File: src/rtl/restador_serial.sv
// restador_serial: bit-serial unsigned subtractor, LSB first.
// One full-subtract cell is reused over N cycles under a start/done handshake.
module restador_medio (
   input  logic a,
   input  logic b,
   output logic r,
   output logic bo
);
   assign r  = a ^ b;
   assign bo = ~a & b;
endmodule

module restador_serial #(
   parameter int N = 8
) (
   input  logic         clk,
   input  logic         rst,
   input  logic         inicio,
   input  logic [N-1:0] A,
   input  logic [N-1:0] B,
   output logic [N-1:0] D,
   output logic         AN,
   output logic         ocupado,
   output logic         listo
);
   localparam int CW = (N > 1) ? $clog2(N) : 1;
   localparam logic [CW-1:0] ULT = CW'(N - 1);

   typedef enum logic [1:0] {
      REPOSO = 2'd0,
      RESTA  = 2'd1,
      FIN    = 2'd2
   } estado_t;

   estado_t estado, estado_sig;

   logic [N-1:0]  sa, sb, sd, sd_sig;
   logic [CW-1:0] cnt;
   logic          br;
   logic          r1, b1, d, b2, borrow_sig;
   logic          cargar, desplazar, ultimo;

   // Full subtractor: two half-subtractor stages, borrows ORed.
   restador_medio u_etapa1 (
      .a  (sa[0]),
      .b  (sb[0]),
      .r  (r1),
      .bo (b1)
   );

   restador_medio u_etapa2 (
      .a  (r1),
      .b  (br),
      .r  (d),
      .bo (b2)
   );

   assign borrow_sig = b1 | b2;

   generate
      if (N == 1) begin : g_uno
         assign sd_sig = d;
      end else begin : g_n
         assign sd_sig = {d, sd[N-1:1]};
      end
   endgenerate

   always_comb begin
      estado_sig = estado;
      cargar     = 1'b0;
      desplazar  = 1'b0;
      ultimo     = 1'b0;
      unique case (estado)
         REPOSO: begin
            if (inicio) begin
               cargar     = 1'b1;
               estado_sig = RESTA;
            end
         end
         RESTA: begin
            desplazar = 1'b1;
            if (cnt == ULT) begin
               ultimo     = 1'b1;
               estado_sig = FIN;
            end
         end
         FIN: begin
            estado_sig = REPOSO;
         end
         default: begin
            estado_sig = REPOSO;
         end
      endcase
   end

   assign ocupado = (estado != REPOSO);
   assign listo   = (estado == FIN);

   always_ff @(posedge clk) begin
      if (rst) begin
         estado <= REPOSO;
      end else begin
         estado <= estado_sig;
      end
   end

   // D/AN only change on the last bit edge, so partial sums never leak out.
   always_ff @(posedge clk) begin
      if (rst) begin
         sa  <= '0;
         sb  <= '0;
         sd  <= '0;
         br  <= 1'b0;
         cnt <= '0;
         D   <= '0;
         AN  <= 1'b0;
      end else if (cargar) begin
         sa  <= A;
         sb  <= B;
         br  <= 1'b0;
         cnt <= '0;
      end else if (desplazar) begin
         sa  <= sa >> 1;
         sb  <= sb >> 1;
         sd  <= sd_sig;
         br  <= borrow_sig;
         cnt <= ultimo ? '0 : cnt + 1'b1;
         if (ultimo) begin
            D  <= sd_sig;
            AN <= borrow_sig;
         end
      end
   end
endmodule

File: config.mk
export PLATFORM = ihp-sg13g2
export DESIGN_NAME = restador_serial
export DESIGN_NICKNAME = d
export VERILOG_FILES = /design/src/rtl/restador_serial.sv
export SDC_FILE = /design/constraint.sdc
export NUM_CORES = 1
export LEC_CHECK = 0
export BUFFER_PORTS_ARGS = -buffer_cell sg13g2_buf_2
export CAP_MARGIN = 15
export CORE_MARGIN = 22
export CORE_UTILIZATION = 35
export CTS_BUF_LIST = sg13g2_buf_16
export CTS_CLUSTER_DIAMETER = 50
export DETAILED_ROUTE_END_ITERATION = 8
export GPL_TIMING_DRIVEN = 0
export PLACE_DENSITY_LB_ADDON = 0.1
export SETUP_SLACK_MARGIN = 0.15
export SYNTH_ARGS = -nofsm -noshare
export SYNTH_HDL_FRONTEND = slang
export SYNTH_SLANG_ARGS = --single-unit
File: constraint.sdc
create_clock -name clk -period 0.9 [get_ports clk]
set_input_delay 0.135 -clock clk [delete_from_list [all_inputs] [get_ports clk]]
set_output_delay 0.135 -clock clk [all_outputs]
set_load 0.02 [all_outputs]
==> impl_metrics.toml, run 1 <==
[timing]
period_share_pct = 102
setup_violations = 7
fmax_ghz = 1.09
skew_ps = 2.28
period_needed_ps = 918
tightest_slew_ps = 196
relSlewSlack_pct = 92.2
rsz0062_at_grt = "true"
drv_slew = 0
drv_fanout = 0
final-hold-violation-count = 0
finalWorstSetupSlack_ps = -18.0

[pwr]
irDropWorstVdd_mv = 8.61
switching_share_pct = 16.7
power_density_nw_per_um2 = 944
p_switching_w = 0.000831
seqPwrFrac_pct = 48.4
power_frac_comb_pct = 10.1
p_int_w = 0.00414
p_clk_share_pct = 41.5
p_leak_nw = 294

[critical_path]
regToRegSetupSlack_ps = -20
cp_slowest_cell = "dfrbpq_2"
slowest_delay_ps = 190
crit_arrival_ps = 950
critPathLaunchType = "flip-flop"
worstSetupPathType = "reg2reg"
path_cells = "buf_2 > nor2b_2 > buf_8 > buf_8 > buf_16 > buf_16 > a22oi_1 > a21oi_1"
path_max_fanout = 8
worstPathRequired_ps = 930
rr_startpoint = "estado[1]$_SDFFE_PP0P_"
cp-end-kind = "flip-flop"
r2r_cells = 8
r2r-end = "sb[0]$_SDFFE_PP0P_"
endpoint = "sb[0]$_SDFFE_PP0P_"
startpoint = "estado[1]$_SDFFE_PP0P_"

[die]
die_area_um2 = 20200
rows = 25
fp.dieH_um = 142
dieWidth_um = 142
ios = 30
core_area_um2 = 9250
initial_utilization_pct = 36.5
tapCellCount = 0

[final_layout]
fin_area_um2 = 5270
drive_above_1_share_pct = 39.2
area_delta_synth_final_pct = 56.0
nets = 323
n_antenna_cell = 0
nFillCells = 505

[global_routing]
grt_max_degree = 9
grt_pass1_vias = 1711
grt_pass1_wl_um = 11100
grt_usage_pct = 5.02
antenna_found_initial = 0
grt-ovfl-total = 0

[hold_path]
hold_class = "in2reg"
hold_path_depth = 3

[run_status]
status = "finished, violations left"
violations = "setup timing"

[route]
wl_um = 7080
vias_per_cell = 5.10
vias = 1575
ant_nets = 0
drt_iter0_markers = 72
detail_route.wl_per_cell_um = 22.9
firstDrtPassIters = 4
drc = 0

[clocking]
cts_hold_buf = 0
clk_latency_ps = 160
htree_levels = 3
tritoncts = "done"
cts.sinks = 38
path_clk_slew_ps = 20
numCtsBuffers = 9
clockRootBuffer = "buf_16"
cts_buffer_depth = 2

[placement]
dpl_cell_area_um2 = 4040
dp_hpwl_um = 4850
pre_cts_ws_ps = -182
gp_congestion = 0.481
port_buffers = 28

[logic_synthesis]
synth_cell_types = 27
ys_seq_area_share_pct = 55.1
synth_commonest_cells = "dfrbpq_1 (38), nand2_1 (35), a21oi_1 (21), nor3_1 (15)"
synth_top_area_share_pct = 55.1
synth_area_um2 = 3380
synth-seq-cells = 38
synth_top_area_cell = "dfrbpq_1"
ys.flop_type = "dfrbpq_1"
syn-instance-count = 193
synth_most_common_cell = "dfrbpq_1"
yosysWarnings = 1
synth_top_cells_by_area = "dfrbpq_1 (55%), nand2_1 (7.5%), a21oi_1 (5.6%)"
synth.avg_cell_area_um2 = 17.5

[flow_run]
cap_violations = 0
-- placed cells by master (no fill, tap or decap), types with 5 or more instances in the layout --
master	instances
buf_8	13
dfrbpq_2	5
buf_1	19
nor2_1	12
a21oi_1	6
nor3_1	15
nand2_2	24
tiehi	38
nand2_1	12
buf_16	18
dfrbpq_1	33
and2_1	14
nand3_1	6
inv_1	8
buf_2	35
a21oi_2	15
a221oi_1	12
-- cells by family (layout without fill, tap and decap cells) --
kind of cell | count (synthesis) | in the layout | share of synthesized area [%]
AO/OA/AOI/OAI | 37 | 37 | 12.0
XOR/XNOR | 5 | 5 | 2.15
buffers and inverters | 17 | 96 | 6.77
flip-flops | 38 | 38 | 55.1
other | 1 | 38 | 0.215
AND/OR/NAND/NOR | 95 | 95 | 23.7
-- power groups by stage --
stage | Combinational [W] | Clock [W] | Sequential, W
final | 0.000504 | 0.00206 | 0.00241
after CTS | 0.000450 | 0.00209 | 0.00241
after detailed placement | 0.000305 | 0 | 0.00242
after global placement | 0.000291 | 0 | 0.00242
after global routing | 0.000548 | 0.00216 | 0.00241
after floorplan | 0.000211 | 0 | 0.00241
-- area by class of cell --
cell class	instances	area [um2]	area share [%]
Sequential cell	38	1870	35.5
Clock inverter	7	38.1	0.723
Tie cell	38	276	5.23
Inverter	2	23.6	0.448
Clock buffer	9	408	7.75
Timing Repair Buffer	63	916	17.4
Multi-Input combinational cell	137	1450	27.6
Buffer	15	283	5.37
-- worst min-delay path by stage --
stage | from | to | slack, ps
floorplan | A[7] | sa[7]$_SDFFE_PP0P_ | 240
global placement | D[7]$_SDFFE_PP0P_ | D[7]$_SDFFE_PP0P_ | 280
detailed placement | D[2]$_SDFFE_PP0P_ | D[2]$_SDFFE_PP0P_ | 290
CTS | rst | cnt[1]$_SDFFE_PP0P_ | 140
global route | B[3] | sb[3]$_SDFFE_PP0P_ | 150
finish | A[7] | sa[7]$_SDFFE_PP0P_ | 160
-- critical path: cells and delay by family, from the launching register on --
family / cells / cell delay, ps
AND/OR/NAND/NOR: 1 / 60
flip-flops: 1 / 190
buffers and inverters: 5 / 380
AO/OA/AOI/OAI: 2 / 160
-- registers in the layout (all words and copies together), names as in the netlist --
signal / cells
sb: 8
D: 8
cnt: 3
estado: 2
br: 1
sa: 8
AN: 1
sd: 7
-- stage by stage --
step / total power [W] / cells / utilization (%) / TNS (ps) / hold WS [ps]
after floorplan: 0.00262 / 230 / - / 0 / 241
after global placement: 0.00271 / 258 / 42.7 / -9.69 / 285
after detailed placement: 0.00273 / 271 / 43.7 / -3680 / 288
after CTS: 0.00495 / 304 / 54.6 / -59.7 / 143
after global routing: 0.00512 / 309 / 56.9 / -1250 / 155
final: 0.00497 / 309 / 56.9 / -47.6 / 157
-- metal layers --
| metal | part of all wire (%) | GRT usage [%] | wire length (um) |
|---|---|---|---|
| Metal3 | 42 | 7.92 | 2980 |
| Metal2 | 57 | 12.8 | 4040 |
| Metal5 | 0 | 0 | 0 |
| Metal4 | 0.92 | 0 | 65 |
-- repair_timing --
| action | CTS | global route |
|---|---|---|
| gates resized for setup | 63 | 27 |
| setup buffers | 17 | 5 |
| endpoints found under the setup margin | 35 | 40 |
| pin swaps | 27 | 17 |
(Power assumes the default switching activity.)
==> run 2: changes to the inputs <==
--- a/config.mk
+++ b/config.mk
@@ -5,8 +5,11 @@
 export SDC_FILE = /design/constraint.sdc
 export NUM_CORES = 1
 export LEC_CHECK = 0
+export ABC_AREA = 1
 export BUFFER_PORTS_ARGS = -buffer_cell sg13g2_buf_2
 export CAP_MARGIN = 15
+export CELL_PAD_IN_SITES_DETAIL_PLACEMENT = 1
+export CELL_PAD_IN_SITES_GLOBAL_PLACEMENT = 1
 export CORE_MARGIN = 22
 export CORE_UTILIZATION = 35
 export CTS_BUF_LIST = sg13g2_buf_16
==> run 2 against run 1 <==
The run still ends with setup timing unresolved. Sequential share of layout area decreased by 1.8 points. Sequential power about the same. Critical path type unchanged. Worst setup slack got worse by 98 ps. Utilization about the same. Flip-flop and latch count unchanged. Register-to-register slack got worse by 98 ps. Final cell count increased by 15%. Worst hold slack got worse by 21 ps. Via count increased by 11%.
==> impl_metrics.toml, run 2 <==
[hold_path]
hold_class = "in2reg"

[logic_synthesis]
synth_comb_area_leader = "simple AND/OR/NAND/NOR gates"
yosysWarnings = 1
ys.flop_type = "dfrbpq_1"
synth_xor_area_share_pct = 0
synth_area_um2 = 3430
ys_seq_area_share_pct = 54.3
synth_top_area_cell = "dfrbpq_1"
synth-compound-area-share_pct = 8.30
synth.avg_cell_area_um2 = 14.7
synth-seq-cells = 38
synth_cell_types = 20
synth_commonest_cells = "nand2_1 (69), dfrbpq_1 (38), a21oi_1 (22), nand3_1 (21), nor2_1 (18)"
syn-instance-count = 233
synth_most_common_cell = "nand2_1"
muxShareOfSynthArea_pct = 0
synth_top_area_share_pct = 54.3
synth_top_cells_by_area = "dfrbpq_1 (54%), nand2_1 (15%), a21oi_1 (5.8%)"
synthSimpleGateAreaFrac_pct = 31.2

[critical_path]
cp-end-kind = "flip-flop"
cp_common_cell = "buf_1"
path_cells = "buf_8 > nand2_2 > buf_1 > buf_1 > buf_1 > buf_1 > buf_1 > buf_1 > nor2b_2 > nor2_2 > nor3_2"
critPathLaunchType = "flip-flop"
crit_family = "buffers and inverters"
crit_arrival_ps = 1050
cp_slowest_cell = "dfrbpq_2"
cp_num_buf_inv = 7
worstPathRequired_ps = 930
path_max_fanout = 2
slowest_delay_ps = 180
worstSetupPathType = "reg2reg"

[route]
drt_iter0_markers = 93
wl_um = 8100
vias_per_cell = 4.96
detail_route.wl_per_cell_um = 22.9
ant_nets = 0
drc = 0
firstDrtPassIters = 4
vias = 1756

[run_status]
status = "finished, violations left"
violations = "setup timing"

[pwr]
p_leak_nw = 271
power_frac_comb_pct = 10.3
power_density_nw_per_um2 = 899
switching_share_pct = 17.2
p_clk_share_pct = 41.0
seqPwrFrac_pct = 48.7
p_switching_w = 0.000855
p_int_w = 0.00412
irDropWorstVdd_mv = 10.1

[clocking]
path_clk_slew_ps = 20
cts_buffer_depth = 2
cts.sinks = 38
tritoncts = "done"
clockRootBuffer = "buf_16"
htree_levels = 3
cts_hold_buf = 0
clk_latency_ps = 160
numCtsBuffers = 9

[final_layout]
reg.largest.list = "D x8, sa x8, sb x8"
nFillCells = 651
area_delta_synth_final_pct = 61.5
layout_common_cells = "buf_2 (41), tiehi (38), nand2_2 (37), dfrbpq_1 (36), nand2_1 (34)"
instances_no_fill = 354
nets = 373
final_common_cell = "buf_2"
n_antenna_cell = 0
drive_above_1_share_pct = 42.4
final_util_pct = 57.0

[global_routing]
antenna_found_initial = 0
grt_max_degree = 9
grt_usage_pct = 5.46
grt_pass1_wl_um = 12000
grt_pass1_vias = 1865
grt-ovfl-total = 0

[flow_run]
cap_violations = 0

[die]
core_area_um2 = 9720
tapCellCount = 0
rows = 26
die_area_um2 = 20400
ios = 30
initial_utilization_pct = 35.3
dieWidth_um = 143
fp.dieH_um = 143

[timing]
finalWorstSetupSlack_ps = -116
relSlewSlack_pct = 90.6
period_needed_ps = 1020
drv_fanout = 0
period_share_pct = 113
final-hold-violation-count = 0
fmax_ghz = 0.985
skew_ps = 3.81
setup_violations = 38
tightest_slew_ps = 234
drv_slew = 0
rsz0062_at_grt = "true"

[placement]
place_inst = 309
dp_hpwl_um = 5040
pre_cts_ws_ps = -417
port_buffers = 28
gp_congestion = 0.471
run 2: kinds of logic (layout without fill, tap and decap cells):
| kind of cell | after synthesis | after routing |
|---|---|---|
| other | 1 | 38 |
| buffers and inverters | 29 | 113 |
| and+or+nand+nor | 134 | 134 |
| DFF | 38 | 38 |
| AOI/OAI and AO/OA | 31 | 31 |
run 2: metrics by stage:
stage	hold WS [ps]	cell area [um2]	setup TNS (ps)	power [W]
after floorplan	269	3730	0	0.00261
after global placement	285	3980	-4570	0.00269
after detailed placement	287	4060	-9280	0.00270
after CTS	126	5220	-1900	0.00493
after global routing	135	5540	-4950	0.00511
final	136	5540	-2660	0.00498
run 2: worst register-to-register path: cells and delay by family (launching register included):
kind / cells / stage delay [ps]
buffers and inverters: 7 / 460
DFF: 1 / 180
and+or+nand+nor: 4 / 240
run 2: per-layer routing:
| layer | GRT usage, % | vias to the layer above | part of all wire (%) | wire length (um) |
|---|---|---|---|---|
| Metal3 | 7.73 | 14 | 38 | 3110 |
| Metal4 | 0.282 | 0 | 1.4 | 115 |
| Metal5 | 0 | - | 0 | 0 |
| Metal2 | 14.8 | 759 | 60 | 4880 |
| Metal1 | - | 983 | - | - |
run 2: worst paths after layout:
| check | startpoint | end | slack [ps] | cells past startpoint |
|---|---|---|---|---|
| min | rst | sb[1]$_SDFFE_PP0P_ | 140 | 2 |
| max reg2reg | estado[0]$_SDFFE_PP0P_ | cnt[1]$_SDFFE_PP0P_ | -120 | 11 |
| max | estado[0]$_SDFFE_PP0P_ | cnt[1]$_SDFFE_PP0P_ | -120 | 11 |
| min reg2reg | D[3]$_SDFFE_PP0P_ | D[3]$_SDFFE_PP0P_ | 290 | 2 |
run 2: final cells by class:
type                    count  area [um2]  share of cell area (%)
clock buffers               9         408                    7.37
clock inverters             2        10.9                   0.197
flip-flops and latches     38        1870                    33.7
plain buffers              10         189                    3.41
repair buffers             73        1040                    18.8
multi-input cells         165        1610                    29.1
tie cells                  38         276                    4.98
inverters                  19         140                    2.52
run 2: what timing repair did:
action,in CTS,in global routing
endpoints found under the setup margin,40,40
setup buffers,28,6
resized for setup,79,54
pin swaps,27,18
run 2: power groups by stage:
| stage | combinational, W | clock, W | sequential [W] |
|---|---|---|---|
| 6_report | 0.000512 | 0.00204 | 0.00242 |
| 5_1_grt | 0.000556 | 0.00212 | 0.00243 |
| 2_1_floorplan | 0.000187 | 0 | 0.00242 |
| 4_1_cts | 0.000443 | 0.00207 | 0.00242 |
| 3_3_place_gp | 0.000258 | 0 | 0.00243 |
| 3_5_place_dp | 0.000272 | 0 | 0.00243 |
==> run 3: changes to the inputs <==
--- a/config.mk
+++ b/config.mk
@@ -17,7 +17,7 @@
 export DETAILED_ROUTE_END_ITERATION = 8
 export GPL_TIMING_DRIVEN = 0
 export PLACE_DENSITY_LB_ADDON = 0.1
-export SETUP_SLACK_MARGIN = 0.15
+export SETUP_SLACK_MARGIN = 0.02
 export SYNTH_ARGS = -nofsm -noshare
 export SYNTH_HDL_FRONTEND = slang
 export SYNTH_SLANG_ARGS = --single-unit
==> run 3 against run 2 <==
The run still ends with setup timing unresolved. Highest routed layer unchanged. Via count shrank 2.6%. Clock skew fell by 1.4 ps. Combinational power fell by 16%. Count of clock-buffer cells in the layout did not move. Sequential share of layout area grew 1.8 points. Maximum frequency grew 0.44%. Register-to-register slack about the same.
==> impl_metrics.toml, run 3 (synthesis results as in run 2) <==
[run_status]
status = "finished, violations left"
violations = "setup timing"

[final_layout]
nets = 367
fin_area_um2 = 5250
final_common_cell = "nand2_1"
drive_above_1_share_pct = 35.6
nFillCells = 668
area_delta_synth_final_pct = 53.2
instances_no_fill = 348
n_antenna_cell = 0
final_util_pct = 54.1
reg.largest.list = "D x8, sa x8, sb x8"
layout_common_cells = "nand2_1 (46), buf_2 (41), tiehi (38), dfrbpq_1 (37), nand2_2 (25)"

[critical_path]
path_max_fanout = 4
startpoint = "estado[0]$_SDFFE_PP0P_"
crit_family = "buffers and inverters"
worstSetupPathType = "reg2reg"
critPathLaunchType = "flip-flop"
rr_startpoint = "estado[0]$_SDFFE_PP0P_"
cp_slowest_cell = "dfrbpq_1"
worstPathRequired_ps = 940
cp_num_buf_inv = 5
slowest_delay_ps = 180
cp_common_cell = "buf_8"
crit_arrival_ps = 1050
path_cells = "buf_8 > buf_8 > o21ai_1 > buf_2 > buf_8 > buf_2 > nand2_2 > a21oi_2"
cp-end-kind = "flip-flop"

[route]
vias = 1710
detail_route.wl_per_cell_um = 22.0
drt_iter0_markers = 52
ant_nets = 0
firstDrtPassIters = 3
vias_per_cell = 4.91
wl_um = 7660
drc = 0

[timing]
final-hold-violation-count = 0
skew_ps = 2.40
finalWorstSetupSlack_ps = -111
drv_fanout = 0
rsz0062_at_grt = "true"
period_share_pct = 112
relSlewSlack_pct = 91.3
drv_slew = 0
fmax_ghz = 0.989
period_needed_ps = 1010
tightest_slew_ps = 217
setup_violations = 32
timing.hold.ws_ps = 122

[die]
rows = 26
ios = 30
tapCellCount = 0
initial_utilization_pct = 35.3
dieWidth_um = 143
fp.dieH_um = 143
die_area_um2 = 20400
core_area_um2 = 9720

[placement]
dpl_cell_area_um2 = 4030
place_inst = 309
port_buffers = 28
dp_hpwl_um = 5100
pre_cts_ws_ps = -405
gp_congestion = 0.486

[clocking]
cts_hold_buf = 0
clk_latency_ps = 160
cts_buffer_depth = 2
htree_levels = 3
tritoncts = "done"
cts.sinks = 38
clockRootBuffer = "buf_16"
numCtsBuffers = 9
path_clk_slew_ps = 20

[pwr]
seqPwrFrac_pct = 49.5
switching_share_pct = 16.8
p_leak_nw = 284
irDropWorstVdd_mv = 11.4
p_switching_w = 0.000821
p_int_w = 0.00407
power_frac_comb_pct = 8.9
power_density_nw_per_um2 = 930
p_clk_share_pct = 41.6

[hold_path]
hold_class = "in2reg"
worstHoldStart = "rst"

[global_routing]
grt_pass1_vias = 1895
grt_usage_pct = 5.27
grt_max_degree = 9
grt-ovfl-total = 0
antenna_found_initial = 0
grt_pass1_wl_um = 11700

[flow_run]
cap_violations = 0
==> run 3: cell count changes in the layout (fill, tap and decap cells not counted), sizes merged <==
cell,change
buf,-6
==> run 3: repair_timing <==
item | CTS | global route
gates resized for setup | 49 | 61
setup endpoints to repair | 34 | 39
pin swaps | 8 | 22
setup buffers | 26 | 10
==> run 3: worst paths after layout <==
| kind | to | slack (ps) | depth (start not counted) |
|---|---|---|---|
| min | sb[1]$_SDFFE_PP0P_ | 120 | 2 |
| max reg2reg | sb[1]$_SDFFE_PP0P_ | -110 | 8 |
| max | sb[1]$_SDFFE_PP0P_ | -110 | 8 |
| min reg2reg | sb[2]$_SDFFE_PP0P_ | 300 | 2 |
==> run 3: layout make-up <==
class | instances | area (um2) | share of cell area [%]
sequential | 38 | 1860 | 35.5
buffer | 8 | 132 | 2.52
multi-input combinational | 165 | 1530 | 29.1
clock inverter | 2 | 10.9 | 0.207
clock buffer | 9 | 408 | 7.77
tie | 38 | 276 | 5.25
timing repair buffer | 69 | 891 | 17.0
inverter | 19 | 145 | 2.76
==> run 3: routing by layer <==
layer | part of all wire [%] | GRT usage (%) | wire length (um) | up-vias
Metal3 | 40 | 7.94 | 3060 | 8
Metal1 | - | - | - | 968
Metal2 | 60 | 13.9 | 4570 | 734
Metal4 | 0.37 | 0 | 28 | 0
Metal5 | 0 | 0 | 0 | -
==> run 3: power groups by stage <==
stage	Combinational [W]	Sequential (W)	Clock, W
floorplan	0.000179	0.00242	0
global placement	0.000252	0.00243	0
global route	0.000475	0.00243	0.00212
CTS	0.000347	0.00242	0.00206
finish	0.000432	0.00242	0.00203
detailed placement	0.000265	0.00243	0
==> run 3: stage by stage <==
| step | power (W) | setup TNS [ps] |
|---|---|---|
| global placement | 0.00268 | -5270 |
| detailed placement | 0.00270 | -9610 |
| CTS | 0.00483 | -2120 |
| floorplan | 0.00260 | 0 |
| global route | 0.00502 | -3440 |
| finish | 0.00489 | -1870 |
